$ cat src/rtl/mem_access_unit_pkg.sv
// Shared encodings for the load/store unit: memory access sizes, FSM states
// and enable/disable constants.
package mem_access_unit_pkg;

  localparam logic [1:0] MEM_BYTE = 2'b00;
  localparam logic [1:0] MEM_HALF = 2'b01;
  localparam logic [1:0] MEM_WORD = 2'b10;
  localparam logic [1:0] MEM_RSVD = 2'b11;

  localparam logic ENABLE  = 1'b1;
  localparam logic DISABLE = 1'b0;

  typedef enum logic [1:0] {
    ST_IDLE = 2'b00,
    ST_REQ  = 2'b01,
    ST_DONE = 2'b10,
    ST_ERR  = 2'b11
  } mau_state_e;

endpackage

$ cat src/rtl/mem_lane_align.sv
// Combinational lane logic: byte enables, store-data replication, load lane
// extraction with sign/zero extension, and the alignment check.
import mem_access_unit_pkg::*;

module mem_lane_align (
  input  logic [1:0]  mem_type,
  input  logic        mem_sign,
  input  logic [1:0]  addr_lo,
  input  logic [31:0] wdata,
  input  logic [31:0] bus_rdata,
  output logic [3:0]  be,
  output logic [31:0] wdata_rep,
  output logic [31:0] rdata_ext,
  output logic        misaligned
);

  logic [7:0]  b_sel;
  logic [15:0] h_sel;

  always_comb begin
    b_sel      = bus_rdata[{addr_lo, 3'b000} +: 8];
    h_sel      = addr_lo[1] ? bus_rdata[31:16] : bus_rdata[15:0];
    be         = 4'b0000;
    wdata_rep  = wdata;
    rdata_ext  = bus_rdata;
    misaligned = 1'b0;
    case (mem_type)
      MEM_BYTE: begin
        be        = 4'b0001 << addr_lo;
        wdata_rep = {4{wdata[7:0]}};
        rdata_ext = {{24{~mem_sign & b_sel[7]}}, b_sel};
      end
      MEM_HALF: begin
        be         = 4'b0011 << addr_lo;
        wdata_rep  = {2{wdata[15:0]}};
        rdata_ext  = {{16{~mem_sign & h_sel[15]}}, h_sel};
        misaligned = addr_lo[0];
      end
      MEM_WORD: begin
        be         = 4'b1111;
        misaligned = (addr_lo != 2'b00);
      end
      default: misaligned = 1'b1;
    endcase
  end

endmodule

$ cat src/rtl/mem_access_unit.sv
// Load/store unit: turns one decoded memory op into a word-aligned req/ack bus
// transaction. Build with MAU_TIMEOUT_EN to abort requests left unacknowledged.
import mem_access_unit_pkg::*;

module mem_access_unit #(
  parameter int ADDR_W      = 32,
  parameter int DATA_W      = 32,
  parameter int TIMEOUT_CYC = 16
) (
  input  logic              clk,
  input  logic              rstn,
  input  logic              start,
  input  logic              rmem,
  input  logic              wmem,
  input  logic [1:0]        mem_type,
  input  logic              mem_sign,
  input  logic [ADDR_W-1:0] addr,
  input  logic [DATA_W-1:0] wdata,
  output logic [DATA_W-1:0] rdata,
  output logic              done,
  output logic              busy,
  output logic              misalign,
  output logic              bus_req,
  output logic              bus_we,
  output logic [ADDR_W-1:0] bus_addr,
  output logic [3:0]        bus_be,
  output logic [DATA_W-1:0] bus_wdata,
  input  logic              bus_ack,
  input  logic [DATA_W-1:0] bus_rdata,
  output logic              bus_err,
  output mau_state_e        dbg_state
);

  // The counter is 8 bits wide, so the abort threshold must fit in it.
  if (TIMEOUT_CYC < 1 || TIMEOUT_CYC > 255) begin : g_bad_timeout_cfg
    $error("TIMEOUT_CYC must be in 1..255");
  end

  // Bus handshake: bus_req rises with bus_addr/we/be/wdata valid and they hold
  // unchanged until a cycle in which bus_ack is sampled high; bus_rdata is only
  // looked at in that same cycle, and bus_req drops on the following cycle.
  mau_state_e        state, state_n;
  logic              bus_req_n, bus_we_n, done_n, busy_n, misalign_n, bus_err_n;
  logic [ADDR_W-1:0] bus_addr_n;
  logic [3:0]        bus_be_n;
  logic [DATA_W-1:0] bus_wdata_n, rdata_n;
  logic [1:0]        cap_type, cap_type_n, cap_lane, cap_lane_n;
  logic              cap_sign, cap_sign_n;

  logic [1:0]  la_type, la_lane;
  logic        la_sign, la_mis;
  logic [3:0]  la_be;
  logic [31:0] la_wdata, la_rdata;

  // Live decoder inputs drive the lanes while idle; the captured copies take
  // over once a request is outstanding so the load extraction stays stable.
  assign la_type = (state == ST_IDLE) ? mem_type  : cap_type;
  assign la_sign = (state == ST_IDLE) ? mem_sign  : cap_sign;
  assign la_lane = (state == ST_IDLE) ? addr[1:0] : cap_lane;

  mem_lane_align u_lane (
    .mem_type   (la_type),
    .mem_sign   (la_sign),
    .addr_lo    (la_lane),
    .wdata      (wdata),
    .bus_rdata  (bus_rdata),
    .be         (la_be),
    .wdata_rep  (la_wdata),
    .rdata_ext  (la_rdata),
    .misaligned (la_mis)
  );

`ifdef MAU_TIMEOUT_EN
  localparam logic [7:0] TMO_LAST = 8'(TIMEOUT_CYC - 1);
  logic [7:0] tmo_cnt, tmo_cnt_n;
`endif

  always_comb begin
    state_n     = state;
    bus_req_n   = bus_req;
    bus_we_n    = bus_we;
    bus_addr_n  = bus_addr;
    bus_be_n    = bus_be;
    bus_wdata_n = bus_wdata;
    rdata_n     = rdata;
    cap_type_n  = cap_type;
    cap_sign_n  = cap_sign;
    cap_lane_n  = cap_lane;
    done_n      = 1'b0;
    misalign_n  = 1'b0;
    bus_err_n   = 1'b0;
`ifdef MAU_TIMEOUT_EN
    tmo_cnt_n   = tmo_cnt;
`endif
    case (state)
      ST_IDLE: begin
        if (start && (rmem || wmem)) begin
          if ((rmem && wmem) || la_mis) begin
            state_n    = ST_ERR;
            done_n     = 1'b1;
            misalign_n = 1'b1;
          end else begin
            state_n     = ST_REQ;
            bus_req_n   = ENABLE;
            bus_we_n    = wmem;
            bus_addr_n  = {addr[ADDR_W-1:2], 2'b00};
            bus_be_n    = la_be;
            bus_wdata_n = la_wdata;
            cap_type_n  = mem_type;
            cap_sign_n  = mem_sign;
            cap_lane_n  = addr[1:0];
`ifdef MAU_TIMEOUT_EN
            tmo_cnt_n   = 8'd0;
`endif
          end
        end
      end
      ST_REQ: begin
        if (bus_ack) begin
          state_n   = ST_DONE;
          bus_req_n = DISABLE;
          done_n    = 1'b1;
          if (!bus_we) rdata_n = la_rdata;
        end
`ifdef MAU_TIMEOUT_EN
        else if (tmo_cnt == TMO_LAST) begin
          state_n   = ST_DONE;
          bus_req_n = DISABLE;
          done_n    = 1'b1;
          bus_err_n = 1'b1;
        end else begin
          tmo_cnt_n = tmo_cnt + 8'd1;
        end
`endif
      end
      ST_DONE: state_n = ST_IDLE;
      ST_ERR:  state_n = ST_IDLE;
      default: state_n = ST_IDLE;
    endcase
    busy_n = (state_n != ST_IDLE);
  end

  always_ff @(posedge clk or negedge rstn) begin
    if (!rstn) begin
      state     <= ST_IDLE;
      bus_req   <= 1'b0;
      bus_we    <= 1'b0;
      bus_addr  <= '0;
      bus_be    <= 4'b0000;
      bus_wdata <= '0;
      rdata     <= '0;
      done      <= 1'b0;
      busy      <= 1'b0;
      misalign  <= 1'b0;
      bus_err   <= 1'b0;
      cap_type  <= MEM_BYTE;
      cap_sign  <= 1'b0;
      cap_lane  <= 2'b00;
`ifdef MAU_TIMEOUT_EN
      tmo_cnt   <= 8'd0;
`endif
    end else begin
      state     <= state_n;
      bus_req   <= bus_req_n;
      bus_we    <= bus_we_n;
      bus_addr  <= bus_addr_n;
      bus_be    <= bus_be_n;
      bus_wdata <= bus_wdata_n;
      rdata     <= rdata_n;
      done      <= done_n;
      busy      <= busy_n;
      misalign  <= misalign_n;
      bus_err   <= bus_err_n;
      cap_type  <= cap_type_n;
      cap_sign  <= cap_sign_n;
      cap_lane  <= cap_lane_n;
`ifdef MAU_TIMEOUT_EN
      tmo_cnt   <= tmo_cnt_n;
`endif
    end
  end

  assign dbg_state = state;

endmodule

$ cat config.mk
export PLATFORM = ihp-sg13g2
export DESIGN_NAME = mem_access_unit
export DESIGN_NICKNAME = d
export VERILOG_FILES = /design/src/rtl/mem_access_unit_pkg.sv /design/src/rtl/mem_lane_align.sv /design/src/rtl/mem_access_unit.sv
export SDC_FILE = /design/constraint.sdc
export NUM_CORES = 1
export LEC_CHECK = 0
export BUFFER_PORTS_ARGS = -buffer_cell sg13g2_buf_2
export CAP_MARGIN = 20
export CELL_PAD_IN_SITES_DETAIL_PLACEMENT = 0
export CELL_PAD_IN_SITES_GLOBAL_PLACEMENT = 1
export CORE_MARGIN = 20
export CORE_UTILIZATION = 41
export DETAILED_ROUTE_END_ITERATION = 8
export PLACE_DENSITY = 0.82
export SLEW_MARGIN = 20
export SYNTH_ARGS = -nofsm -noshare
export SYNTH_HDL_FRONTEND = slang
export SYNTH_SLANG_ARGS = --single-unit
$ cat constraint.sdc
create_clock -name clk -period 1.7 [get_ports clk]
set_input_delay 0.085 -clock clk [delete_from_list [all_inputs] [get_ports clk]]
set_output_delay 0.085 -clock clk [all_outputs]
set_load 0.05 [all_outputs]
Word level (Yosys, flattened, before mapping)
Cells that the tools add are included.

Register bits: 110. Latch bits: 0. Memory bits (writable): 0. Bits in read-only memories: 0. Word-level logic and storage cells: 63. Memories kept: 0.

$add $sub $neg: 0. $mul: 0. Div/mod/pow operators: 0. $lt $le $gt $ge: 0. Equality and inequality tests: 8. Shift operators: 3. Multiplexer cells: 21. Bitwise operators: 5. Reductions and logical operators: 13.

Operators with widths (count): $pmux 32 s2 (2); $shiftx 32x6->8 (1); $mux 16 (1); $pmux 4 s3 (1); $mux 2 (5); $mux 1 (8); $eq 2x2->1 const B (3); $pmux 2 s3 (1); $reduce_and 3->1 (2); $reduce_bool 2->1 (3); $eq 2x1->1 const B (2); $logic_not 2->1 (2); $ne 2x2->1 const B (2); $pmux 1 s2 (2); $reduce_and 4->1 (1); $shl 1x2->4 const A (1); $shl 2x2->4 const A (1); $not 1->1 (3); $pmux 1 s3 (1); $and 1x1->1 (2); $logic_and 1x1->1 (2); $logic_or 1x1->1 (2); $ne 2x1->1 const B (1); $reduce_or 2->1 (1).

Depth between registers and ports, before layout
Gate-level depths: netlist of run 1.

Word-level depth: 9. Mapped depth: 10.

Modules after synthesis
A second synthesis of run 1 with hierarchy kept.

Cell total of the unflattened synthesis: 462. Area total of the unflattened synthesis: 10023.9 um^2.

By module, submodules not included: mem_access_unit (instances 1, cells each 257, area each 7778.3 um^2); mem_lane_align (instances 1, cells each 205, area each 2245.6 um^2).

Worst setup path before layout of run 1
OpenSTA, ideal clock, no wires.

Kind: register to register. Start point: reg done (netlist name). End point: reg rdata[16]. Setup time: 0.121 ns. Arrival: 1.517 ns. Slack: 0.062 ns. Stages on the path, launching flop included: 11. Buffers on the path: 5. Clock period less this slack: 1.638 ns. Cells stage by stage: dfrbpq_1 -> buf_8 -> or2_1 -> buf_4 -> mux2_1 -> buf_4 -> mux4_1 -> a221oi_1 -> buf_4 -> buf_16 -> a21oi_2.

RTL lines: to (signal assigned) (line mem_access_unit.sv:169) `rdata <= rdata_n;`; to (decl) (line mem_access_unit.sv:19) `output logic [DATA_W-1:0] rdata,`.

==> results of run 1 <==
## metal layers
metal,global-route usage,routed length (um),up-vias
Metal5,0,3,-
Metal4,0.00244,621,2
Metal3,0.150,12000,88
Metal2,0.225,13400,2169
Metal1,-,-,2350
## cell families (layout without fill, tap and decap cells)
| family | count (synthesis) | count (layout) |
|---|---|---|
| flip-flops | 109 | 109 |
| buffers and inverters | 65 | 371 |
| multiplexers | 125 | 125 |
| AND/OR/NAND/NOR | 77 | 77 |
| XOR/XNOR | 1 | 1 |
| other | 1 | 3 |
| AO/OA/AOI/OAI | 85 | 85 |
## report_power, final
part	switching [mW]	total, mW	internal [mW]
sequential	0.488	5.68	5.19
clock	0.721	2.14	1.41
combinational	3.56	5.72	2.16
total	4.77	13.5	8.77
## layout by cell type (no fill, tap or decap), types with 7 or more instances in the layout
cell type	n
a21oi_2	11
a221oi_1	9
nand2_1	22
dlygate4sd3_1	56
buf_1	53
a22oi_1	21
a21o_1	20
dfrbpq_1	109
mux2_1	123
buf_16	16
buf_2	221
nand3_1	7
inv_1	23
nor2_1	23
a21oi_1	19
## stage by stage
step / cell area, um2 / util / setup WS (ns)
after floorplan: 9880 / - / 0.0618
after global placement: 11800 / 0.506 / 0.146
after detailed placement: 11800 / 0.506 / 0.0553
after CTS: 13500 / 0.578 / 0.0421
after global routing: 13500 / 0.579 / 0.0202
final: 13500 / 0.579 / 0.105
## synth_stat cells (all sizes together)
library cell,n
xor2,1
and2,1
a21oi,30
nand4,4
dfrbpq,109
nand3,7
tielo,1
inv,20
buf,45
or2,2
a21o,20
nand3b,6
mux2,124
nor2,23
nor2b,4
nor4,3
a221oi,9
and3,3
o21ai,5
mux4,1
a22oi,21
nand2,22
nand2b,2
## critical path: cells and delay by family, from the launching register on
family	cells	cell delay, ns
compound gates	3	0.37
flops	1	0.21
buf+inv	4	0.58
mux	1	0.19
simple gates	1	0.14
## flip-flops by register name (all words and copies together) (netlist names)
signal	count
bus_be	4
cap_lane	2
bus_wdata	32
busy	1
bus_we	1
cap_type	2
misalign	1
done	1
bus_req	1
dbg_state	1
rdata	32
bus_addr	30
cap_sign	1
## worst paths after layout
| check | endpoint | slack (ns) | cells past startpoint |
|---|---|---|---|
| worst max-delay path | bus_addr[10] | 0.10 | 9 |
| worst min-delay path | bus_we | 0.02 | 2 |
| worst max register to register | bus_addr[10] | 0.10 | 9 |
| worst min register to register | rdata[3] | 0.30 | 2 |
| max in group asynchronous | rdata[22] | 1.16 | 3 |
| min in group asynchronous | bus_wdata[23] | 0.16 | 2 |
## final cells by class
cell class	instances	area [um2]	share of cell area
inverters	20	109	0.00805
repair buffers	331	3330	0.246
tie cells	3	21.8	0.00161
clock inverters	3	16.3	0.00121
multi-input cells	288	3960	0.293
flip-flops and latches	109	5340	0.395
clock buffers	17	749	0.0554
## timing repair
action,4_1_cts,5_1_grt
endpoints found under the hold margin,56,0
resized for setup,0,4
endpoints found under the setup margin,0,39
hold buffers,56,0
==> flow_summary_export.csv, run 1 <==
group,metric,value,unit
critical_path,crit_path_frequent_cell,"buf_2",
critical_path,crit_type,"flip-flop to flip-flop",
sta,fin_crit,1.60,ns
floorplan,die_h,195,um
power,vdd_drop_max,8.61,mV
critical_path,cp.arrival,1.78,ns
global_routing,grt_pass1_wl,38900,um
clock_tree,cts_tree,"done",
yosys,netlist.area_leader.share,0.541,
drt,detail_route.vias_per_cell,5.98,
power,finalPower,13.5,mW
sta,hold_violations,0,
run_status,outcome,"finished, violations left",
cells_and_area,fin_cells,771,
run_status,violations,"fanout limit",
floorplan,start_util,0.422,
critical_path,worstPathRequired,1.89,ns
flow_run,maxCapViolCount,0,
sta,hold_slack,0.0169,ns
power,p_leak,731,nW
critical_path,cp-startpoint,"done",
yosys,synth_top_area_cell,"dfrbpq_1",
placement,dp.cells,695,
clock_tree,clock_latency,0.31,ns
yosys,ys_top_cells_by_area,"dfrbpq_1 (54%), mux2_1 (23%), a21o_1 (2.6%)",
cells_and_area,drive_above_1_share,0.326,
clock_tree,postCtsSetupBuffers,0,
global_routing,grt_max_degree,17,
critical_path,crit_fanout,8,
yosys,syn_area,9870,um2
placement,port_buffers,209,
min_path,hp-class,"input pin to flip-flop",
critical_path,slowest_delay,0.21,ns
floorplan,ioPinCount,213,
sta,fin_worst_skew,0.00756,ns
placement,globalplace.congestion,0.626,
min_path,hp-start,"wmem",
drt,wl_per_cell,33.8,um
sta,max_slew_margin,0.885,
critical_path,critPathSlowestCell,"dfrbpq_1",
floorplan,die_x,195,um
sta,worst_pin_slew,0.287,ns
drt,vias,4609,
sta,timing.final.crit_share,0.938,
cells_and_area,nets,875,
global_routing,grt_usage,0.0920,
sta,fmax,627,MHz
floorplan,dieArea,38100,um2
sta,fanout_violations,1,
yosys,synth_xor_area_frac,0.00147,
yosys,synthesis.instances,463,
placement,hpwl,20800,um
global_routing,grt_overflow,0,
clock_tree,clockBufferDepth,2,
clock_tree,clk_pin_slew,0.03,ns
floorplan,row_count,40,
yosys,synth-compound-area-share,0.100,
cells_and_area,num-fill-cells,1190,
floorplan,taps,0,
drt,postRouteAntennaNets,0,
yosys,synthSimpleGateAreaFrac,0.0671,
clock_tree,cts_max_level,4,
clock_tree,cts_buffers,17,
global_routing,grt_pass1_vias,5028,
yosys,synth_comb_area_leader,"multiplexers",
critical_path,path_cells,"or2_1, buf_2, a21oi_1, a21o_1, a21oi_1, buf_8, buf_2, buf_2, mux2_1",
critical_path,cp-end-kind,"flip-flop",
yosys,muxShareOfSynthArea,0.232,
floorplan,core-area,23400,um2
sta,setup_viol,0,
yosys,synth.distinct_cells,28,
critical_path,r2r_start,"done",
sta,rsz0062_at_grt,"false",
clock_tree,root_buffer,"buf_8",
drt,drc_errors,0,
yosys,ys_ff_latch,109,
global_routing,antenna_found_initial,0,
clock_tree,cts.sinks,109,
drt,drt_pass1_iterations,4,
yosys,ys_warn_count,1,
cells_and_area,synthToLayoutAreaGrowth,37.0,%
cells_and_area,antennaDiodeCount,0,
power,powerDensity,1000,nW/um2
sta,setup_tns,0,ns
sta,drv_slew,0,
yosys,syn_avg_cell_area,21.3,um2
drt,drtIter0Drc,255,
drt,totalWireLength,26100,um
critical_path,startpoint_type,"flip-flop",
yosys,yosysSeqAreaShare,0.541,
(Power assumes the default switching activity.)
==> run 2: changes to the inputs <==
--- a/config.mk
+++ b/config.mk
@@ -9,10 +9,11 @@
 export CAP_MARGIN = 20
 export CELL_PAD_IN_SITES_DETAIL_PLACEMENT = 0
 export CELL_PAD_IN_SITES_GLOBAL_PLACEMENT = 1
+export CORE_ASPECT_RATIO = 0.7
 export CORE_MARGIN = 20
-export CORE_UTILIZATION = 41
+export CORE_UTILIZATION = 44
 export DETAILED_ROUTE_END_ITERATION = 8
-export PLACE_DENSITY = 0.82
+export PLACE_DENSITY = 0.87
 export SLEW_MARGIN = 20
 export SYNTH_ARGS = -nofsm -noshare
 export SYNTH_HDL_FRONTEND = slang
==> constraint.sdc (replaced) <==
create_clock -name clk -period 2 [get_ports clk]
set_input_delay 0.1 -clock clk [delete_from_list [all_inputs] [get_ports clk]]
set_output_delay 0.1 -clock clk [all_outputs]
set_load 0.05 [all_outputs]
==> run 2 against run 1 <==
- the run still ends with fanout limit unresolved
- non-clock buffer count shrank 28
- routed wire length shrank 1.7%
- clock skew grew 0.017 ns
- maximum frequency shrank 7.5%
- first-iteration DRC count shrank 8.2%
- worst hold slack lost 0.0062 ns
- global-route usage grew 0.053 points
- clock-buffer cell count is the same
- final cell count shrank 3.6%
- total power shrank 15%
- critical endpoint is now rdata[22]
==> flow_summary_export.csv, run 2 (synthesized netlist as in run 1, its figures left out) <==
group,metric,value,unit
critical_path,r2r_cells,6,
sta,worst_pin_slew,0.416,ns
cells_and_area,nets,847,
drt,drtIter0Drc,234,
placement,hpwl,20500,um
placement,port_buffers,209,
cells_and_area,antennaDiodeCount,0,
floorplan,core-area,21600,um2
clock_tree,cts_max_level,4,
drt,vias,4557,
sta,max_slew_margin,0.834,
cells_and_area,synthToLayoutAreaGrowth,33.4,%
sta,hold_violations,0,
critical_path,r2r_start,"dbg_state[0]",
critical_path,ff2ff_setup_slack,0.28,ns
critical_path,startpoint_type,"flip-flop",
global_routing,grt_pass1_wl,37300,um
floorplan,ioPinCount,213,
drt,postRouteAntennaNets,0,
sta,setup_viol,0,
min_path,hp-class,"input pin to flip-flop",
drt,dr_wl_metal3,11400,um
critical_path,cp.arrival,1.89,ns
floorplan,row_count,32,
sta,rsz0062_at_grt,"false",
global_routing,antenna_found_initial,0,
floorplan,die_h,165,um
clock_tree,clockBufferDepth,2,
global_routing,grt_overflow,0,
sta,hold_slack,0.0107,ns
power,vdd_drop_max,9.26,mV
cells_and_area,final_cell_mix,"buf_2 (212), mux2_1 (124), dfrbpq_1 (109)",
sta,fanout_violations,1,
min_path,worstHoldPathCells,3,
sta,fin_worst_skew,0.0249,ns
sta,fin_crit,1.72,ns
clock_tree,clk_pin_slew,0.03,ns
cells_and_area,drive_above_1_share,0.327,
clock_tree,cts.sinks,109,
min_path,holdPathEnd,"rdata[1]",
sta,drv_slew,0,
drt,drt_pass1_iterations,4,
sta,setup_tns,0,ns
clock_tree,postCtsSetupBuffers,0,
cells_and_area,fin_area,13200,um2
drt,wl_per_cell,34.5,um
floorplan,taps,0,
placement,globalplace.congestion,0.564,
run_status,violations,"fanout limit",
clock_tree,clock_latency,0.31,ns
clock_tree,root_buffer,"buf_8",
power,finalPower,11.5,mW
drt,totalWireLength,25600,um
drt,route.layer.metal2.wl,13500,um
critical_path,crit_fanout,8,
drt,dr_wl_metal4,671,um
floorplan,dieArea,36200,um2
floorplan,die_x,219,um
critical_path,worstPathRequired,2.16,ns
min_path,hp-start,"bus_rdata[1]",
flow_run,maxCapViolCount,0,
run_status,outcome,"finished, violations left",
sta,fmax,580,MHz
critical_path,crit_type,"flip-flop to flip-flop",
cells_and_area,reg_top3,"bus_wdata (32), rdata (32), bus_addr (30)",
drt,detail_route.vias_per_cell,6.13,
cells_and_area,final_common_cell,"buf_2",
clock_tree,cts_buffers,17,
global_routing,grt_pass1_vias,4939,
critical_path,cp-end-kind,"flip-flop",
floorplan,start_util,0.457,
sta,timing.final.crit_share,0.862,
power,p_leak,641,nW
drt,drc_errors,0,
power,powerDensity,872,nW/um2
global_routing,grt_max_degree,17,
critical_path,r2r-end,"rdata[22]",
global_routing,grt_usage,0.0925,
placement,dpl_cell_area,11800,um2
clock_tree,cts_tree,"done",
-- run 2: layer usage --
layer   vias up  part of all wire  track usage
Metal1     2285                 -            -
Metal2     2166              0.53        0.234
Metal3      104              0.44        0.147
Metal4        2             0.026     0.000505
Metal5        -            0.0013            0
-- run 2: timing repair --
action,4_1_cts,5_1_grt
hold buffers,30,7
endpoints found under the hold margin,30,7
endpoints found under the setup margin,0,0
gates resized for setup,0,0
-- run 2: worst max-delay path by stage --
stage | start | endpoint | slack [ns]
floorplan | done | rdata[16] | 0.36
global placement | dbg_state[0] | rdata[22] | 0.36
detailed placement | dbg_state[0] | rdata[26] | 0.25
CTS | dbg_state[0] | rdata[26] | 0.26
global route | dbg_state[0] | rdata[26] | 0.17
finish | dbg_state[0] | rdata[22] | 0.28
-- run 2: power breakdown --
group / switching (mW) / internal (mW)
clock network: 0.612 / 1.20
logic: 3.01 / 1.80
registers: 0.429 / 4.42
total: 4.05 / 7.42
-- run 2: stage by stage --
step / cells / setup WS, ns / util
2_1_floorplan: 465 / 0.362 / -
3_3_place_gp: 686 / 0.364 / 0.546
3_5_place_dp: 686 / 0.249 / 0.546
4_1_cts: 736 / 0.262 / 0.604
5_1_grt: 743 / 0.167 / 0.609
6_report: 743 / 0.276 / 0.609
-- run 2: worst max-delay path, cell delays in order (launching register included) --
cell	delay, ns
dfrbpq_1	0.24
or2_1	0.23
mux2_1	0.22
mux4_1	0.27
a221oi_1	0.39
buf_8	0.19
a21oi_1	0.07
-- run 2: layout make-up --
class,instances,area (um2)
inverter,20,109
timing repair buffer,303,2970
multi-input combinational,288,3960
fill,1061,8440
clock inverter,3,16.3
sequential,109,5340
clock buffer,17,749
tie,3,21.8
==> run 3: changes to the inputs <==
--- a/config.mk
+++ b/config.mk
@@ -5,15 +5,16 @@
 export SDC_FILE = /design/constraint.sdc
 export NUM_CORES = 1
 export LEC_CHECK = 0
+export ABC_AREA = 1
 export BUFFER_PORTS_ARGS = -buffer_cell sg13g2_buf_2
 export CAP_MARGIN = 20
 export CELL_PAD_IN_SITES_DETAIL_PLACEMENT = 0
 export CELL_PAD_IN_SITES_GLOBAL_PLACEMENT = 1
 export CORE_ASPECT_RATIO = 0.7
 export CORE_MARGIN = 20
-export CORE_UTILIZATION = 44
+export CORE_UTILIZATION = 43
 export DETAILED_ROUTE_END_ITERATION = 8
-export PLACE_DENSITY = 0.87
+export PLACE_DENSITY = 0.88
 export SLEW_MARGIN = 20
 export SYNTH_ARGS = -nofsm -noshare
 export SYNTH_HDL_FRONTEND = slang
==> run 3 against run 2 <==
- global-route usage shrank 0.11 points
- final cell count rose by 27%
- maximum frequency is 5.6% lower
- highest routed layer unchanged
- the flow still finishes with violations (fanout limit)
- critical endpoint is now bus_addr[18]
- sequential share of layout area shrank 1.3 points
- sequential power fell by 2%
- area after synthesis is 4.1% higher
- clock power hardly changed
- synthesized cell count rose by 36%
==> flow_summary_export.csv, run 3 <==
group,metric,value,unit
run_status,outcome,"finished, violations left",
run_status,violations,"fanout limit",
drt,detail_route.vias_per_cell,5.44,
yosys,synth_top_area_cell,"dfrbpq_1",
critical_path,startpoint_type,"flip-flop",
clock_tree,cts.sinks,109,
yosys,synthesis.instances,630,
floorplan,row_count,33,
cells_and_area,antennaDiodeCount,0,
yosys,synth_xor_area_frac,0,
power,pwr-share-seq,0.403,
critical_path,crit_fanout,8,
cells_and_area,drive_above_1_share,0.318,
power,vdd_drop_max,11.3,mV
sta,fmax,548,MHz
clock_tree,cts_max_level,4,
sta,setup_viol,0,
yosys,synth.most_common_cell,"dfrbpq_1",
min_path,hp-class,"input pin to flip-flop",
floorplan,die_h,169,um
placement,globalplace.congestion,0.592,
global_routing,grt_pass1_vias,5488,
cells_and_area,reg_top3,"bus_wdata (32), rdata (32), bus_addr (30)",
drt,dr_wl_metal4,418,um
drt,drtIter0Drc,203,
floorplan,taps,0,
power,powerDensity,868,nW/um2
cells_and_area,synthToLayoutAreaGrowth,32.3,%
drt,postRouteAntennaNets,0,
critical_path,critPathTopFamily,"simple AND/OR/NAND/NOR gates",
drt,wl_per_cell,27.7,um
yosys,yosys-top-cells-count,"dfrbpq_1 (109), o21ai_1 (80), inv_1 (79)",
yosys,yosys_most_used_dff,"dfrbpq_1",
critical_path,cp.arrival,1.98,ns
power,clockPowerShare,0.155,
clock_tree,clk_pin_slew,0.03,ns
clock_tree,clock_latency,0.30,ns
floorplan,die_x,225,um
floorplan,start_util,0.447,
global_routing,grt_max_degree,17,
yosys,synthSimpleGateAreaFrac,0.180,
sta,fanout_violations,1,
yosys,yosysSeqAreaShare,0.520,
clock_tree,root_buffer,"buf_8",
floorplan,core-area,23000,um2
critical_path,slowest_delay,0.23,ns
cells_and_area,num-fill-cells,1220,
yosys,syn_avg_cell_area,16.3,um2
flow_run,maxCapViolCount,0,
global_routing,grt_overflow,0,
clock_tree,clockBufferDepth,2,
drt,dr_wl_metal3,12500,um
sta,max_slew_margin,0.848,
drt,drt_pass1_iterations,4,
sta,timing.final.crit_share,0.913,
clock_tree,cts_tree,"done",
cells_and_area,final_common_cell,"buf_2",
power,sw_frac_of_total,0.387,
sta,rsz0062_at_grt,"false",
sta,drv_slew,0,
clock_tree,cts_buffers,17,
sta,setup_tns,0,ns
sta,worst_pin_slew,0.380,ns
power,p_leak,693,nW
critical_path,critPathSlowestCell,"a21oi_2",
global_routing,grt_usage,0.0914,
power,combPwrFrac,0.442,
placement,hpwl,20300,um
sta,hold_violations,0,
global_routing,grt_pass1_wl,38800,um
yosys,ys_ff_latch,109,
critical_path,path_cells,"nor2_2, nor2_1, a21oi_2, nand2_2, nor2_1, a21oi_1, nand2_2, nor2_2, buf_1, buf_1, o21ai_1",
floorplan,dieArea,38000,um2
yosys,synth-compound-area-share,0.181,
cells_and_area,final_cell_mix,"buf_2 (218), dfrbpq_1 (109), inv_1 (82)",
yosys,syn_area,10300,um2
power,p_int,7.23,mW
sta,fin_worst_skew,0.00710,ns
yosys,synth_comb_area_leader,"compound AO/OA/AOI/OAI gates",
placement,port_buffers,209,
critical_path,cp-end-kind,"flip-flop",
critical_path,crit_type,"flip-flop to flip-flop",
yosys,netlist.area_leader.share,0.520,
drt,totalWireLength,26200,um
sta,fin_crit,1.83,ns
yosys,muxShareOfSynthArea,0,
cells_and_area,nets,1051,
yosys,ys_top_cells_by_area,"dfrbpq_1 (52%), o21ai_1 (7.1%), nand2_1 (4.8%)",
drt,vias,5153,
drt,drc_errors,0,
sta,hold_slack,0.0157,ns
power,p_switching,4.57,mW
yosys,synth.distinct_cells,27,
critical_path,worstPathRequired,2.15,ns
global_routing,antenna_found_initial,0,
floorplan,ioPinCount,213,
drt,route.layer.metal2.wl,13200,um
yosys,ys_warn_count,1,
critical_path,worst-path-buf-inv,2,
run 3: cell count changes after synthesis, moves of 7 or more:
cell      before  now
a21o_1        20    1
a21oi_2       11   29
buf_1         25   18
nand2_1       22   68
nor2b_1        4   20
o21ai_1        5   80
a21oi_1       19   45
nor2b_2        0   20
mux2_1       124    0
nor2_1        23   62
nand2b_1       2   27
buf_2         12    1
inv_1         20   79
buf_8          2   14
run 3: power by group through the flow:
stage	Clock, mW	Combinational (mW)	Sequential (mW)
final	1.83	5.22	4.75
after global routing	1.94	5.62	4.83
after CTS	1.86	5.23	4.74
after detailed placement	0	5.17	4.75
after global placement	0	5.11	4.75
after floorplan	0	2.29	6.32
run 3: cell type report:
class,instances,area [um2],area share
Multi-Input combinational cell,398,3710,0.273
Timing Repair Buffer,336,3310,0.243
Tie cell,3,21.8,0.00160
Sequential cell,109,5340,0.393
Inverter,81,448,0.0330
Clock buffer,17,749,0.0551
Clock inverter,3,16.3,0.00120
run 3: logic make-up (layout without fill, tap and decap cells):
| group | Yosys count | in the layout |
|---|---|---|
| other | 1 | 3 |
| AND/OR/NAND/NOR | 219 | 219 |
| AO/OA/AOI/OAI | 179 | 179 |
| buffers and inverters | 122 | 437 |
| flip-flops | 109 | 109 |
run 3: worst paths after layout:
| check | from | slack [ns] | depth (start not counted) | end |
|---|---|---|---|---|
| max in group asynchronous | rstn | 1.27 | 4 | cap_type[1] |
| setup / recovery | dbg_state[0] | 0.17 | 11 | bus_addr[18] |
| min in group asynchronous | rstn | 0.03 | 1 | rdata[17] |
| setup reg to reg | dbg_state[0] | 0.17 | 11 | bus_addr[18] |
| hold reg to reg | bus_addr[22] | 0.30 | 2 | bus_addr[22] |
| hold / removal | wdata[4] | 0.02 | 3 | bus_wdata[4] |
run 3: worst register-to-register path: cells and delay by family, from the launching register on:
kind                   cells  stage delay (ns)
and+or+nand+nor            6             0.67
DFF                        1             0.22
buffers and inverters      2             0.32
AOI/OAI and AO/OA          3             0.46
run 3: timing repair:
action | CTS | global route
endpoints found under the hold margin | 45 | 0
endpoints found under the setup margin | 0 | 11
hold buffers | 45 | 0
gates resized for setup | 0 | 1
setup buffers | 0 | 0
run 3: stage by stage:
step / power (mW) / util / instance area (um2) / setup slack [ns] / std cells
after global placement: 9.86 / 0.526 / 12100 / 0.277 / 882
final: 11.8 / 0.591 / 13600 / 0.175 / 947
after floorplan: 8.62 / - / 10300 / 0.463 / 632
after CTS: 11.8 / 0.591 / 13600 / 0.141 / 947
after global routing: 12.4 / 0.591 / 13600 / 0.00249 / 947
after detailed placement: 9.91 / 0.526 / 12100 / 0.167 / 882
run 3: per-layer routing:
layer	vias up	GRT usage	share of wire
Metal5	-	0	0.0018
Metal2	2306	0.214	0.50
Metal3	99	0.157	0.48
Metal1	2746	-	-
Metal4	2	0.000820	0.016
